File: config.mk
export PLATFORM = asap7
export DESIGN_NAME = branch_resolution_unit
export DESIGN_NICKNAME = d
export VERILOG_FILES = /design/src/rtl/branch_resolution_unit.sv
export SDC_FILE = /design/constraint.sdc
export NUM_CORES = 1
export LEC_CHECK = 0
export BUFFER_PORTS_ARGS = -buffer_cell BUFx2_ASAP7_75t_R
export CAP_MARGIN = 5
export CORE_UTILIZATION = 42
export CORNER = WC
export DETAILED_ROUTE_END_ITERATION = 12
export SKIP_CTS_REPAIR_TIMING = 1
export SYNTH_ARGS = -nofsm -noshare
export SYNTH_HDL_FRONTEND = slang
export SYNTH_SLANG_ARGS = --single-unit
File: constraint.sdc
# times in ps, capacitances in fF
create_clock -name clk -period 980 [get_ports clk]
set_input_delay 196 -clock clk [delete_from_list [all_inputs] [get_ports clk]]
set_output_delay 196 -clock clk [all_outputs]
set_load 2 [all_outputs]
File: src/rtl/branch_resolution_unit.sv
// ---------------------------------------------------------------------------
// branch_resolution_unit
//
// Purpose:
//   This is the consumer side of the branch prediction interface. Decode
//   records every predicted branch in a small in-flight queue. When the
//   memory stage resolves the oldest branch, the unit compares the actual
//   outcome with the recorded prediction. It then drives two sets of
//   outputs. The predictor training outputs are the update strobe, the
//   branch address, the actual decision and the mispredict flag. The
//   pipeline outputs are redirect and flush. It also keeps saturating
//   statistics counters.
//
// Handshake:
//   An alloc is accepted on a rising edge where alloc_valid && alloc_ready.
//   alloc_ready is !full and is combinational from the current occupancy. It
//   reflects the pre-edge state, so no slot freed by a same-cycle resolve can
//   be reused. A resolve is accepted on a rising edge where
//   resolve_valid && !empty. It always refers to the oldest in-flight entry.
//
// Ports:
//   clk, rst                   core clock, async active-high reset
//   alloc_valid/pc/pred_*      new predicted branch from decode
//   alloc_ready                queue can accept an alloc (!full)
//   resolve_valid/taken/target actual outcome of the oldest branch
//   update_valid               1-cycle training strobe (latency 1)
//   update_branch_addr         PC of the resolved branch
//   actual_branch_decision     registered resolve_taken
//   mispredict                 resolved branch was mispredicted
//   redirect_valid/flush       1-cycle pulses on a mispredict
//   redirect_addr              correct next PC after a mispredict
//   empty, full                queue occupancy status
//   branch_count               resolved branches (saturating)
//   mispredict_count           mispredicted branches (saturating)
//   protocol_error             sticky: resolve seen with an empty queue
// ---------------------------------------------------------------------------
module branch_resolution_unit #(
   parameter int DEPTH = 4,
   parameter int CNT_W = 16
) (
   input  logic             clk,
   input  logic             rst,
   // decode-side allocation
   input  logic             alloc_valid,
   input  logic [31:0]      alloc_pc,
   input  logic             alloc_pred_taken,
   input  logic [31:0]      alloc_pred_target,
   output logic             alloc_ready,
   // memory-stage resolution
   input  logic             resolve_valid,
   input  logic             resolve_taken,
   input  logic [31:0]      resolve_target,
   // predictor training
   output logic             update_valid,
   output logic [31:0]      update_branch_addr,
   output logic             actual_branch_decision,
   output logic             mispredict,
   // pipeline control
   output logic             redirect_valid,
   output logic [31:0]      redirect_addr,
   output logic             flush,
   // status
   output logic             empty,
   output logic             full,
   output logic [CNT_W-1:0] branch_count,
   output logic [CNT_W-1:0] mispredict_count,
   output logic             protocol_error
);

   localparam int PTR_W = (DEPTH > 1) ? $clog2(DEPTH) : 1;

   localparam logic [PTR_W-1:0] PTR_ONE   = PTR_W'(1);
   localparam logic [PTR_W:0]   OCC_ONE   = (PTR_W + 1)'(1);
   localparam logic [PTR_W:0]   OCC_DEPTH = (PTR_W + 1)'(DEPTH);
   localparam logic [CNT_W-1:0] CNT_ONE   = CNT_W'(1);
   localparam logic [CNT_W-1:0] CNT_MAX   = '1;

   // -----------------------------------------------------------------------
   // In-flight queue storage (no reset needed: occupancy qualifies it)
   // -----------------------------------------------------------------------
   logic [31:0] pc_mem_q    [DEPTH];
   logic        taken_mem_q [DEPTH];
   logic [31:0] tgt_mem_q   [DEPTH];

   logic [PTR_W-1:0] head_q, head_d;
   logic [PTR_W-1:0] tail_q, tail_d;
   logic [PTR_W:0]   occ_q,  occ_d;

   // -----------------------------------------------------------------------
   // Registered outputs
   // -----------------------------------------------------------------------
   logic             update_valid_q,   update_valid_d;
   logic [31:0]      update_addr_q,    update_addr_d;
   logic             actual_dec_q,     actual_dec_d;
   logic             mispredict_q,     mispredict_d;
   logic             redirect_valid_q, redirect_valid_d;
   logic [31:0]      redirect_addr_q,  redirect_addr_d;
   logic             flush_q,          flush_d;
   logic [CNT_W-1:0] branch_cnt_q,     branch_cnt_d;
   logic [CNT_W-1:0] mispred_cnt_q,    mispred_cnt_d;
   logic             proto_err_q,      proto_err_d;

   // -----------------------------------------------------------------------
   // Decode of the current cycle's events
   // -----------------------------------------------------------------------
   logic        is_empty;
   logic        is_full;
   logic        do_alloc;
   logic        do_resolve;
   logic        head_pred_taken;
   logic [31:0] head_pc;
   logic [31:0] head_pred_target;
   logic        mispredict_now;
   logic        flush_now;
   logic        alloc_write;

   assign is_empty = (occ_q == '0);
   assign is_full  = (occ_q == OCC_DEPTH);

   assign do_alloc   = alloc_valid & ~is_full;
   assign do_resolve = resolve_valid & ~is_empty;

   assign head_pc          = pc_mem_q[head_q];
   assign head_pred_taken  = taken_mem_q[head_q];
   assign head_pred_target = tgt_mem_q[head_q];

   // A taken/taken pair still mispredicts when the predicted target was wrong.
   assign mispredict_now = (head_pred_taken != resolve_taken) |
                           (head_pred_taken & resolve_taken &
                            (head_pred_target != resolve_target));

   assign flush_now = do_resolve & mispredict_now;

   // A same-cycle alloc during a flush is on the wrong path, so it is dropped.
   assign alloc_write = do_alloc & ~flush_now;

   // -----------------------------------------------------------------------
   // Queue pointer / occupancy next state
   // -----------------------------------------------------------------------
   always_comb begin
      head_d = head_q;
      tail_d = tail_q;
      occ_d  = occ_q;
      if (flush_now) begin
         // Consume the head, then discard every younger entry.
         head_d = head_q + PTR_ONE;
         tail_d = head_q + PTR_ONE;
         occ_d  = '0;
      end else begin
         if (alloc_write) begin
            tail_d = tail_q + PTR_ONE;
         end
         if (do_resolve) begin
            head_d = head_q + PTR_ONE;
         end
         case ({alloc_write, do_resolve})
            2'b10:   occ_d = occ_q + OCC_ONE;
            2'b01:   occ_d = occ_q - OCC_ONE;
            default: occ_d = occ_q;
         endcase
      end
   end

   // -----------------------------------------------------------------------
   // Output / statistics next state
   // -----------------------------------------------------------------------
   always_comb begin
      update_valid_d   = do_resolve;
      mispredict_d     = flush_now;
      redirect_valid_d = flush_now;
      flush_d          = flush_now;
      update_addr_d    = update_addr_q;
      actual_dec_d     = actual_dec_q;
      redirect_addr_d  = redirect_addr_q;
      branch_cnt_d     = branch_cnt_q;
      mispred_cnt_d    = mispred_cnt_q;
      proto_err_d      = proto_err_q | (resolve_valid & is_empty);

      if (do_resolve) begin
         update_addr_d = head_pc;
         actual_dec_d  = resolve_taken;
         if (branch_cnt_q != CNT_MAX) begin
            branch_cnt_d = branch_cnt_q + CNT_ONE;
         end
      end

      if (flush_now) begin
         // Fall-through wraps naturally in 32 bits.
         redirect_addr_d = resolve_taken ? resolve_target : (head_pc + 32'd4);
         if (mispred_cnt_q != CNT_MAX) begin
            mispred_cnt_d = mispred_cnt_q + CNT_ONE;
         end
      end
   end

   // -----------------------------------------------------------------------
   // State registers
   // -----------------------------------------------------------------------
   always_ff @(posedge clk or posedge rst) begin
      if (rst) begin
         head_q           <= '0;
         tail_q           <= '0;
         occ_q            <= '0;
         update_valid_q   <= 1'b0;
         update_addr_q    <= '0;
         actual_dec_q     <= 1'b0;
         mispredict_q     <= 1'b0;
         redirect_valid_q <= 1'b0;
         redirect_addr_q  <= '0;
         flush_q          <= 1'b0;
         branch_cnt_q     <= '0;
         mispred_cnt_q    <= '0;
         proto_err_q      <= 1'b0;
      end else begin
         head_q           <= head_d;
         tail_q           <= tail_d;
         occ_q            <= occ_d;
         update_valid_q   <= update_valid_d;
         update_addr_q    <= update_addr_d;
         actual_dec_q     <= actual_dec_d;
         mispredict_q     <= mispredict_d;
         redirect_valid_q <= redirect_valid_d;
         redirect_addr_q  <= redirect_addr_d;
         flush_q          <= flush_d;
         branch_cnt_q     <= branch_cnt_d;
         mispred_cnt_q    <= mispred_cnt_d;
         proto_err_q      <= proto_err_d;
      end
   end

   always_ff @(posedge clk) begin
      if (alloc_write) begin
         pc_mem_q[tail_q]    <= alloc_pc;
         taken_mem_q[tail_q] <= alloc_pred_taken;
         tgt_mem_q[tail_q]   <= alloc_pred_target;
      end
   end

   // -----------------------------------------------------------------------
   // Output assignments
   // -----------------------------------------------------------------------
   assign alloc_ready            = ~is_full;
   assign empty                  = is_empty;
   assign full                   = is_full;
   assign update_valid           = update_valid_q;
   assign update_branch_addr     = update_addr_q;
   assign actual_branch_decision = actual_dec_q;
   assign mispredict             = mispredict_q;
   assign redirect_valid         = redirect_valid_q;
   assign redirect_addr          = redirect_addr_q;
   assign flush                  = flush_q;
   assign branch_count           = branch_cnt_q;
   assign mispredict_count       = mispred_cnt_q;
   assign protocol_error         = proto_err_q;

endmodule
==> results.sh, run 1 <==
export IMPL_finish_net_count=2360
export IMPL_fp_coreArea_um2=624
export IMPL_fraction_of_layout_instances_using_a_drive_strength_above_1_pct=30.1
export IMPL_groute_usage_overall_pct=10.1
export IMPL_relSlewSlack_pct=15.4
export IMPL_ir_drop_v=0.00216
export IMPL_crit_reg2reg_launch="head_q[0]"
export IMPL_min_from="branch_count[15]"
export IMPL_cts_made_buffers=22
export IMPL_avgRoutedWirePerCell_um=2.56
export IMPL_clkSinkCount=367
export IMPL_mappedNetlistArea_um2=266
export IMPL_layout_commonest_cell="AO21x1_ASAP7_75t_R"
export IMPL_result_of_the_run="finished, final reports clean"
export IMPL_hold_path_depth=1
export IMPL_total_leakage_power_uw=3.05
export IMPL_placement_cell_area_um2=284
export IMPL_timing_rr_end="pc_mem_q[3][23]"
export IMPL_critPathLaunchType="flop"
export IMPL_yosys_warnings=1
export IMPL_clock_pin_slew_reported_for_the_worst_setup_and_hold_paths_after_clock_tree_synthesis_ps=25
export IMPL_insertion_delay_ps=137
export IMPL_finalHoldViolations=0
export IMPL_ys_seq_area_share_pct=43.7
export IMPL_die_area_um2=738
export IMPL_detail_route_drc_violations=0
export IMPL_setup_tns_ps=0
export IMPL_finalWorstSetupSlack_ps=112
export IMPL_first_global_vias=16181
export IMPL_synth_ff_latch_count=367
export IMPL_fin_crit_ps=868
export IMPL_overall_via_count_from_detail_route=18351
export IMPL_global_route_overflow_total=0
export IMPL_maxSlewViolCount=0
export IMPL_initial_core_util_pct=42.7
export IMPL_reg2regPathDepth=11
export IMPL_crit_path_max_incr_delay_ps=130
export IMPL_cap_viol_max_count=0
export IMPL_hold_class="reg2reg"
export IMPL_ys_async_sr_fraction_pct=29.2
export IMPL_post_route_util_pct=47.1
export IMPL_i_o_pin_count=207
export IMPL_syn_avg_cell_area_um2=0.131
export IMPL_final_cycle_utilization_of_the_critical_path_pct=88.6
export IMPL_cp_arrival_ps=973
export IMPL_worst_setup_path_end_kind="flop"
export IMPL_multi_input_comb_area_um2=129
export IMPL_proportion_of_netlist_area_held_by_the_largest_area_contributor_pct=28.5
export IMPL_cts_root_buffer_cell="BUFx8_ASAP7_75t_R"
export IMPL_whs_endpoint="branch_count[15]"
export IMPL_detailed_place_hpwl_um=4640
export IMPL_synth_top_area_cell="DFFHQNx1_ASAP7_75t_R"
export IMPL_routed_wl_um=6420
export IMPL_syn2layout_area_growth_pct=10.5
export IMPL_drt_pass1_iterations=6
export IMPL_port_buffer_count=206
export IMPL_reg2reg_slack_ps=112
export IMPL_power_per_cell_area_nw_per_um2=7030
export IMPL_synthCells=2025
export IMPL_cts_path_max_buffers=3
export IMPL_critical_path_max_fanout=33
export IMPL_worst_path_required_ps=1084
export IMPL_post_synth_main_area_contributors="DFFHQNx1_ASAP7_75t_R 28%, DFFASRHQNx1_ASAP7_75t_R 15%, AO21x1_ASAP7_75t_R 11%, NOR2x1_ASAP7_75t_R 6.8%, NAND2x1_ASAP7_75t_R 4.3%"
export IMPL_die_outline_height_um=27.2
export IMPL_worstSetupPathType="reg2reg"
export IMPL_antenna_left=0
export IMPL_tritoncts="done"
export IMPL_setup_viol=0
export IMPL_worstMarginPinSlew_ps=271
export IMPL_number_of_drc_markers_after_the_initial_detailed_route_iteration=536
export IMPL_detail_route_vias_per_cell=7.33
export IMPL_num_rows=92
export IMPL_antenna_cells_inserted=0
export IMPL_hold_slack_ps=85.7
export IMPL_layout_common_cells="322 x AO21x1_ASAP7_75t_R, 260 x DFFHQNx1_ASAP7_75t_R, 225 x BUFx2_ASAP7_75t_R"
export IMPL_dominantRegCellSynth="DFFHQNx1_ASAP7_75t_R"
export IMPL_grt_pass1_wl_um=9480
export IMPL_critical_path_cell_chain="INVx3 -> BUFx2 -> OAI21x1 -> AO21x1 -> XNOR2x2 -> AND4x1 -> AND2x2 -> AO21x2 -> BUFx2 -> AND3x1 -> AO21x1"
export IMPL_regArea_um2=116
export IMPL_grt_setup_unrepaired="no"
export IMPL_maximum_number_of_pins_on_one_net_before_global_route_repair=81
export IMPL_nFillCells=3189
export IMPL_library_cell_contributing_the_largest_single_delay_on_the_critical_path="DFFASRHQNx1_ASAP7_75t_R"
export IMPL_max_freq_mhz=1150
export IMPL_finalWeightedCongestion=0.581
export IMPL_h_tree_depth=1
export IMPL_fin_worst_skew_ps=15.4
export IMPL_post_place_ws_ps=119
export IMPL_final_design_area_no_fill_um2=294
export IMPL_synth_unique_cells=41
export IMPL_dieWidth_um=27.2
## layer usage
| layer | part of all wire, % | routed length (um) | GRT usage (%) |
|---|---|---|---|
| M2 | 43 | 2790 | 26.4 |
| M6 | 0 | 0 | 0 |
| M7 | 0 | 0 | 0 |
| M3 | 43 | 2780 | 18.6 |
| M5 | 2.3 | 146 | 1.80 |
| M4 | 11 | 703 | 3.02 |
## how the worst max path moves through the flow
| stage | start | endpoint |
|---|---|---|
| 2_1_floorplan | rst | actual_branch_decision |
| 3_3_place_gp | head_q[0] | pc_mem_q[3][29] |
| 4_1_cts | head_q[0] | pc_mem_q[3][29] |
| 6_report | head_q[0] | pc_mem_q[3][23] |
| 5_1_grt | head_q[0] | pc_mem_q[3][25] |
| 3_5_place_dp | head_q[0] | tgt_mem_q[3][18] |
## cells by family (layout without fill, tap and decap cells)
kind of cell	Yosys count	count (layout)	share of synthesized area (%)
buffers and inverters	350	493	7.80
AO/OA/AOI/OAI	597	597	22.9
flip-flops	367	367	43.7
other	1	107	0.0164
XOR/XNOR	61	61	3.68
AND/OR/NAND/NOR	649	649	21.9
## metrics by stage
step           cells  power (uW)
2_1_floorplan   2131        1640
4_1_cts         2505        2070
6_report        2505        2070
3_5_place_dp    2465        1800
5_1_grt         2505        2140
3_3_place_gp    2465        1790
## final cells by class
| class | count | area share, % |
|---|---|---|
| Clock buffer | 33 | 3.03 |
| Clock inverter | 7 | 0.189 |
| Inverter | 210 | 3.16 |
| Multi-Input combinational cell | 1307 | 43.8 |
| Sequential cell | 367 | 39.6 |
| Tap cell | 231 | 2.29 |
| Tie cell | 107 | 1.59 |
| Timing Repair Buffer | 243 | 6.30 |
## worst max-delay path, delay by kind of cell (launching register included)
family | cells | cell delay (ps)
buffers and inverters | 3 | 328
AO/OA/AOI/OAI | 4 | 163
AND/OR/NAND/NOR | 3 | 160
flip-flops | 1 | 130
XOR/XNOR | 1 | 44
## synthesized netlist by cell type (all sizes together), types with 15 or more instances
master     count
DFFHQN       260
AND2          80
OR3           45
XNOR2         46
XOR2          15
DFFASRHQN    107
OA211         74
AND3          94
NOR2         206
NAND2        132
OAI21         49
OA21          73
INV          210
BUF          140
AO21         352
OR2           56
## sequential cells by signal, indices dropped and copies added, names as in the netlist
| register | flops |
|---|---|
| actual_branch_decision | 1 |
| branch_count | 16 |
| flush | 1 |
| head_q | 2 |
| mispredict_count | 16 |
| occ_q | 3 |
| pc_mem_q | 128 |
| protocol_error | 1 |
| redirect_addr | 32 |
| tail_q | 2 |
| taken_mem_q | 4 |
| tgt_mem_q | 128 |
| update_branch_addr | 32 |
| update_valid | 1 |
## power by group
| group | internal, uW | switching (uW) | leakage (uW) |
|---|---|---|---|
| sequential | 648 | 111 | 1.05 |
| clock | 152 | 125 | 0.199 |
| combinational | 518 | 509 | 1.80 |
Power figures use the tool's default switching activity.
==> inputs of run 2 (changes only) <==
--- a/config.mk
+++ b/config.mk
@@ -6,10 +6,12 @@
 export NUM_CORES = 1
 export LEC_CHECK = 0
 export BUFFER_PORTS_ARGS = -buffer_cell BUFx2_ASAP7_75t_R
-export CAP_MARGIN = 5
+export CAP_MARGIN = 0
 export CORE_UTILIZATION = 42
 export CORNER = WC
 export DETAILED_ROUTE_END_ITERATION = 12
+export GPL_TIMING_DRIVEN = 0
+export PLACE_DENSITY = 0.71
 export SKIP_CTS_REPAIR_TIMING = 1
 export SYNTH_ARGS = -nofsm -noshare
 export SYNTH_HDL_FRONTEND = slang
==> run 2 against run 1 <==
Against the previous run: routed wire length grew 15%; global-route usage is 1.6 points higher; clock-buffer cell count shrank 6; critical path depth is 1 higher; clock power shrank 9.0%; register-to-register slack better by 69 ps; clock skew decreased by 0.53 ps; maximum frequency grew 8.6%; worst hold slack got worse by 4.9 ps; die area stayed put; first-iteration DRC count increased by 8.4%; critical path type unchanged; largest power group unchanged.
==> results.sh, run 2 (synthesis results as in run 1) <==
export IMPL_dieWidth_um=27.2
export IMPL_numPlacedInstances=2571
export IMPL_fin_crit_ps=799
export IMPL_finalWeightedCongestion=0.605
export IMPL_layout_commonest_cell="AO21x1_ASAP7_75t_R"
export IMPL_crit_path_max_incr_delay_ps=90
export IMPL_reg2reg_slack_ps=181
export IMPL_clkSinkCount=367
export IMPL_reg2regPathDepth=12
export IMPL_worstSetupPathType="reg2reg"
export IMPL_result_of_the_run="finished, final reports clean"
export IMPL_cp_arrival_ps=900
export IMPL_drt_pass1_iterations=4
export IMPL_final_cycle_utilization_of_the_critical_path_pct=81.6
export IMPL_grt_pass1_wl_um=10600
export IMPL_detail_route_vias_per_cell=7.60
export IMPL_top_regs="pc_mem_q (128), tgt_mem_q (128)"
export IMPL_critical_path_max_fanout=10
export IMPL_number_of_drc_markers_after_the_initial_detailed_route_iteration=581
export IMPL_maxSlewViolCount=0
export IMPL_max_freq_mhz=1250
export IMPL_clock_pin_slew_reported_for_the_worst_setup_and_hold_paths_after_clock_tree_synthesis_ps=26
export IMPL_timing_rr_end="redirect_addr[30]"
export IMPL_worstMarginPinSlew_ps=142
export IMPL_cts_made_buffers=21
export IMPL_first_global_vias=17350
export IMPL_i_o_pin_count=207
export IMPL_crit_reg2reg_launch="head_q[1]"
export IMPL_maximum_number_of_pins_on_one_net_before_global_route_repair=33
export IMPL_setup_viol=0
export IMPL_switchingPower_uw=792
export IMPL_finalWorstSetupSlack_ps=181
export IMPL_worst_path_required_ps=1081
export IMPL_syn2layout_area_growth_pct=13.5
export IMPL_port_buffer_count=206
export IMPL_cts_path_max_buffers=3
export IMPL_insertion_delay_ps=134
export IMPL_initial_core_util_pct=42.7
export IMPL_tritoncts="done"
export IMPL_pwr_share_comb_pct=52.2
export IMPL_overall_via_count_from_detail_route=19816
export IMPL_power_per_cell_area_nw_per_um2=7020
export IMPL_global_route_overflow_total=0
export IMPL_post_place_ws_ps=209
export IMPL_finish_net_count=2465
export IMPL_layout_common_cells="322 x AO21x1_ASAP7_75t_R, 290 x BUFx2_ASAP7_75t_R, 260 x DFFHQNx1_ASAP7_75t_R"
export IMPL_hold_class="in2async"
export IMPL_layoutNonFillerInstCount=2608
export IMPL_antenna_left=0
export IMPL_power_internal_uw=1320
export IMPL_fp_coreArea_um2=624
export IMPL_finalHoldViolations=0
export IMPL_power_switching_share_pct=37.4
export IMPL_hold_slack_ps=80.8
export IMPL_seq_power_share_pct=35.9
export IMPL_ir_drop_v=0.00214
export IMPL_relSlewSlack_pct=55.7
export IMPL_detail_route_drc_violations=0
export IMPL_fin_worst_skew_ps=14.9
export IMPL_avgRoutedWirePerCell_um=2.84
export IMPL_cap_viol_max_count=0
export IMPL_worst_setup_path_end_kind="flop"
export IMPL_detailed_place_hpwl_um=5700
export IMPL_setup_tns_ps=0
export IMPL_grt_setup_unrepaired="no"
export IMPL_clkPwrFrac_pct=11.9
export IMPL_num_rows=92
export IMPL_fraction_of_layout_instances_using_a_drive_strength_above_1_pct=33.1
export IMPL_h_tree_depth=1
export IMPL_cpMostUsedCell="BUFx2_ASAP7_75t_R"
export IMPL_total_leakage_power_uw=3.19
export IMPL_groute_usage_overall_pct=11.7
export IMPL_cts_root_buffer_cell="BUFx8_ASAP7_75t_R"
export IMPL_antenna_cells_inserted=0
export IMPL_critPathLaunchType="flop"
export IMPL_die_outline_height_um=27.2
export IMPL_routed_wl_um=7410
export IMPL_die_area_um2=738
export IMPL_library_cell_contributing_the_largest_single_delay_on_the_critical_path="AO21x1_ASAP7_75t_R"
export IMPL_critical_path_cell_chain="BUFx3 -> BUFx2 -> BUFx2 -> BUFx2 -> AO21x1 -> AND3x1 -> AND4x1 -> BUFx3 -> AND3x2 -> AO21x1 -> AND3x1 -> OA22x2"
[run 2: cell types whose count changed in the layout (fill, tap and decap cells not counted), moves of 2 or more]
| cell | previous run | this run |
|---|---|---|
| INVx3_ASAP7_75t_R | 7 | 1 |
| INVx2_ASAP7_75t_R | 0 | 3 |
| BUFx6f_ASAP7_75t_R | 4 | 6 |
| BUFx3_ASAP7_75t_R | 8 | 46 |
| INVx5_ASAP7_75t_R | 1 | 4 |
| BUFx2_ASAP7_75t_R | 225 | 290 |
| BUFx4f_ASAP7_75t_R | 2 | 9 |
| BUFx10_ASAP7_75t_R | 3 | 0 |
| BUFx5_ASAP7_75t_R | 9 | 0 |
[run 2: worst max path at each step]
stage | from | end | slack (ps)
floorplan | rst | actual_branch_decision | 280
global placement | rst | update_branch_addr[20] | 114
detailed placement | head_q[1] | redirect_addr[30] | 209
CTS | head_q[1] | redirect_addr[30] | 204
global route | head_q[1] | redirect_addr[30] | 177
finish | head_q[1] | redirect_addr[30] | 181
[run 2: per-layer routing]
metal / up-vias / global-route usage (%) / share of wire [%] / wire length (um)
M1: 7236 / - / - / -
M2: 10816 / 27.7 / 35 / 2620
M3: 1589 / 22.8 / 46 / 3400
M4: 165 / 4.27 / 16 / 1170
M5: 8 / 2.40 / 2.9 / 218
M6: 2 / 0 / 0.013 / 1
M7: - / 0.0380 / 0.027 / 2
[run 2: worst max-delay path: cells and delay by family, from the launching register on]
family                 cells  cell delay (ps)
flip-flops                 1               83
AO/OA/AOI/OAI              3              159
buffers and inverters      5              307
AND/OR/NAND/NOR            4              206
[run 2: metrics by stage]
step / util [%] / instance area [um^2] / power [uW]
3_5_place_dp: 47.0 / 293 / 1860
2_1_floorplan: - / 271 / 1640
3_3_place_gp: 46.9 / 292 / 1850
6_report: 48.4 / 302 / 2120
4_1_cts: 48.4 / 302 / 2110
5_1_grt: 48.4 / 302 / 2180
[run 2: layout make-up]
| cell class | count | area (um^2) |
|---|---|---|
| Tap cell | 231 | 6.74 |
| Timing Repair Buffer | 209 | 16.0 |
| Fill cell | 3049 | 322 |
| Buffer | 140 | 11.5 |
| Clock inverter | 10 | 1.18 |
| Clock buffer | 27 | 7.28 |
| Multi-Input combinational cell | 1307 | 129 |
| Sequential cell | 367 | 116 |
| Inverter | 210 | 9.26 |
| Tie cell | 107 | 4.68 |
[run 2: power groups by stage]
stage	combinational [uW]	sequential [uW]	clock [uW]
after detailed placement	1090	770	0
after global routing	1140	770	262
after floorplan	880	757	0
after CTS	1100	760	252
after global placement	1080	769	0
final	1110	761	252
==> inputs of run 3 (changes only) <==
--- a/config.mk
+++ b/config.mk
@@ -5,13 +5,14 @@
 export SDC_FILE = /design/constraint.sdc
 export NUM_CORES = 1
 export LEC_CHECK = 0
+export ABC_AREA = 1
 export BUFFER_PORTS_ARGS = -buffer_cell BUFx2_ASAP7_75t_R
 export CAP_MARGIN = 0
 export CORE_UTILIZATION = 42
 export CORNER = WC
 export DETAILED_ROUTE_END_ITERATION = 12
 export GPL_TIMING_DRIVEN = 0
-export PLACE_DENSITY = 0.71
+export PLACE_DENSITY = 0.7
 export SKIP_CTS_REPAIR_TIMING = 1
 export SYNTH_ARGS = -nofsm -noshare
 export SYNTH_HDL_FRONTEND = slang
==> constraint.sdc (replaced) <==
# times in ps, capacitances in fF
create_clock -name clk -period 820 [get_ports clk]
set_input_delay 164 -clock clk [delete_from_list [all_inputs] [get_ports clk]]
set_output_delay 164 -clock clk [all_outputs]
set_load 2 [all_outputs]
==> run 3 against run 2 <==
Against the previous run: setup slack worse by 130 ps; routed wire length up 23%; clock-buffer cell count is 6 higher; clock power up 28%; cell area up 17%; global-route usage up 0.65 points; largest cell class unchanged; highest routed layer is now M6.
==> results.sh, run 3 <==
export IMPL_result_of_the_run="finished, final reports clean"
export IMPL_detail_route_drc_violations=0
export IMPL_cp_arrival_ps=877
export IMPL_syn2layout_area_growth_pct=11.7
export IMPL_global_route_overflow_total=0
export IMPL_maximum_number_of_pins_on_one_net_before_global_route_repair=39
export IMPL_drt_pass1_iterations=4
export IMPL_power_internal_uw=1610
export IMPL_h_tree_depth=1
export IMPL_max_freq_mhz=1300
export IMPL_worstMarginPinSlew_ps=152
export IMPL_setup_tns_ps=0
export IMPL_avgRoutedWirePerCell_um=2.83
export IMPL_ir_drop_v=0.00375
export IMPL_yosys_top_cells_count="353 x NAND2x1_ASAP7_75t_R, 336 x INVx1_ASAP7_75t_R, 331 x AO21x1_ASAP7_75t_R"
export IMPL_fraction_of_layout_instances_using_a_drive_strength_above_1_pct=21.1
export IMPL_cts_path_max_buffers=3
export IMPL_yosys_cell_count_top_type="NAND2x1_ASAP7_75t_R"
export IMPL_worstSetupPathType="reg2reg"
export IMPL_groute_usage_overall_pct=12.3
export IMPL_finish_net_count=3055
export IMPL_die_area_um2=868
export IMPL_total_leakage_power_uw=3.61
export IMPL_overall_via_count_from_detail_route=24615
export IMPL_finalHoldViolations=0
export IMPL_post_route_util_pct=47.3
export IMPL_detailed_place_hpwl_um=6890
export IMPL_power_switching_share_pct=44.0
export IMPL_num_rows=101
export IMPL_detail_route_vias_per_cell=7.64
export IMPL_timing_rr_end="tgt_mem_q[0][30]"
export IMPL_layout_commonest_cell="NAND2x1_ASAP7_75t_R"
export IMPL_reg2regPathDepth=17
export IMPL_antenna_cells_inserted=0
export IMPL_dominantRegCellSynth="DFFHQNx1_ASAP7_75t_R"
export IMPL_tritoncts="done"
export IMPL_placement_cell_area_um2=345
export IMPL_port_buffer_count=206
export IMPL_ys_seq_area_share_pct=36.7
export IMPL_hold_class="in2async"
export IMPL_final_cycle_utilization_of_the_critical_path_pct=94.1
export IMPL_yosys_warnings=1
export IMPL_final_design_area_no_fill_um2=354
export IMPL_post_synth_main_area_contributors="DFFHQNx1_ASAP7_75t_R 24%, DFFASRHQNx1_ASAP7_75t_R 13%, OAI21x1_ASAP7_75t_R 11%, NAND2x1_ASAP7_75t_R 9.7%, AO21x1_ASAP7_75t_R 9.1%"
export IMPL_synth_ff_latch_count=367
export IMPL_synthCells=2613
export IMPL_clock_pin_slew_reported_for_the_worst_setup_and_hold_paths_after_clock_tree_synthesis_ps=25
export IMPL_first_global_vias=22102
export IMPL_routed_wl_um=9140
export IMPL_initial_core_util_pct=42.3
export IMPL_reg2reg_slack_ps=48
export IMPL_proportion_of_netlist_area_held_by_the_largest_area_contributor_pct=23.9
export IMPL_seq_power_share_pct=31.3
export IMPL_clkSinkCount=367
export IMPL_layout_common_cells="353 x NAND2x1_ASAP7_75t_R, 335 x INVx1_ASAP7_75t_R, 331 x AO21x1_ASAP7_75t_R"
export IMPL_pwr_share_comb_pct=57.5
export IMPL_cap_viol_max_count=0
export IMPL_critical_path_max_fanout=10
export IMPL_ys_async_sr_fraction_pct=29.2
export IMPL_grt_setup_unrepaired="no"
export IMPL_worst_setup_path_end_kind="flop"
export IMPL_maxSlewViolCount=0
export IMPL_i_o_pin_count=207
export IMPL_multi_input_comb_area_um2=169
export IMPL_dieWidth_um=29.5
export IMPL_finalWeightedCongestion=0.607
export IMPL_antenna_left=0
export IMPL_insertion_delay_ps=144
export IMPL_cts_root_buffer_cell="BUFx8_ASAP7_75t_R"
export IMPL_mappedNetlistArea_um2=317
export IMPL_critPathLaunchType="flop"
export IMPL_power_per_cell_area_nw_per_um2=8150
export IMPL_fp_coreArea_um2=748
export IMPL_number_of_drc_markers_after_the_initial_detailed_route_iteration=501
export IMPL_regArea_um2=116
export IMPL_switchingPower_uw=1270
export IMPL_top_regs="pc_mem_q (128), tgt_mem_q (128)"
export IMPL_relSlewSlack_pct=52.4
export IMPL_cts_made_buffers=23
export IMPL_clkPwrFrac_pct=11.2
export IMPL_grt_pass1_wl_um=13200
export IMPL_worst_path_required_ps=925
export IMPL_fin_crit_ps=772
export IMPL_synth_top_area_cell="DFFHQNx1_ASAP7_75t_R"
export IMPL_synth_unique_cells=39
export IMPL_die_outline_height_um=29.5
export IMPL_syn_avg_cell_area_um2=0.121
export IMPL_setup_viol=0
export IMPL_fin_worst_skew_ps=18.8
export IMPL_nFillCells=3770
export IMPL_crit_reg2reg_launch="head_q[1]"
## run 3: cell type report
type / count / area share [%]
Multi-Input combinational cell: 1718 / 47.6
Sequential cell: 367 / 32.9
Buffer: 189 / 4.77
Timing Repair Buffer: 209 / 4.51
Inverter: 338 / 4.20
Clock buffer: 33 / 2.29
Tap cell: 253 / 2.08
Tie cell: 107 / 1.32
Clock inverter: 9 / 0.305
## run 3: worst max-delay path, cell delays in order (launching register included)
cell and delay, ps:
DFFASRHQNx1_ASAP7_75t_R 112, BUFx6f_ASAP7_75t_R 47, BUFx3_ASAP7_75t_R 49, NAND2x1_ASAP7_75t_R 29, INVx1_ASAP7_75t_R 24, NOR2x1_ASAP7_75t_R 20, OAI21x1_ASAP7_75t_R 27, NAND2x1_ASAP7_75t_R 32
NOR2x1_ASAP7_75t_R 21, NAND2x1_ASAP7_75t_R 25, NOR2x1_ASAP7_75t_R 25, NAND3x1_ASAP7_75t_R 31, OAI21x1_ASAP7_75t_R 45, NAND3x1_ASAP7_75t_R 52, BUFx3_ASAP7_75t_R 67, BUFx2_ASAP7_75t_R 74
OAI21x1_ASAP7_75t_R 29, OAI21x1_ASAP7_75t_R 15
## run 3: power groups by stage
stage | combinational [uW] | clock, uW | sequential [uW]
after detailed placement | 1640 | 0 | 914
after global routing | 1720 | 336 | 912
final | 1660 | 323 | 902
after floorplan | 1340 | 0 | 893
after global placement | 1620 | 0 | 910
after CTS | 1640 | 323 | 900
## run 3: layer usage
| metal | track usage (%) | wire (um) | vias to the layer above |
|---|---|---|---|
| M4 | 3.69 | 1200 | 217 |
| M7 | 0 | 0 | - |
| M1 | - | - | 8934 |
| M5 | 2.46 | 277 | 4 |
| M6 | 0 | 5 | 0 |
| M2 | 28.1 | 3170 | 13565 |
| M3 | 25.9 | 4480 | 1895 |
## run 3: how the worst max path moves through the flow
stage                       start                      to  slack [ps]
detailed placement  resolve_taken         pc_mem_q[0][12]          56
global placement              rst   update_branch_addr[8]         -29
finish                  head_q[1]        tgt_mem_q[0][30]          48
global route            head_q[1]        tgt_mem_q[0][23]          31
floorplan                     rst  actual_branch_decision         152
CTS                     head_q[1]        tgt_mem_q[0][30]          58
## run 3: logic make-up (layout without fill, tap and decap cells)
logic type | after synthesis | in the layout | synth area share (%)
buffers and inverters | 527 | 778 | 10.0
AO/OA/AOI/OAI | 753 | 753 | 24.9
AND/OR/NAND/NOR | 926 | 926 | 26.4
other | 1 | 107 | 0.0138
flip-flops | 367 | 367 | 36.7
XOR/XNOR | 39 | 39 | 1.97
## run 3: stage by stage
step | cells | hold slack, ps | worst slack [ps] | total power (uW)
floorplan | 2719 | 79.6 | 152 | 2230
global placement | 3178 | 83.7 | -28.7 | 2530
CTS | 3223 | 36.3 | 58.4 | 2870
finish | 3223 | 42.3 | 48.2 | 2880
detailed placement | 3181 | 84.9 | 55.6 | 2550
global route | 3223 | 34.9 | 31.2 | 2970
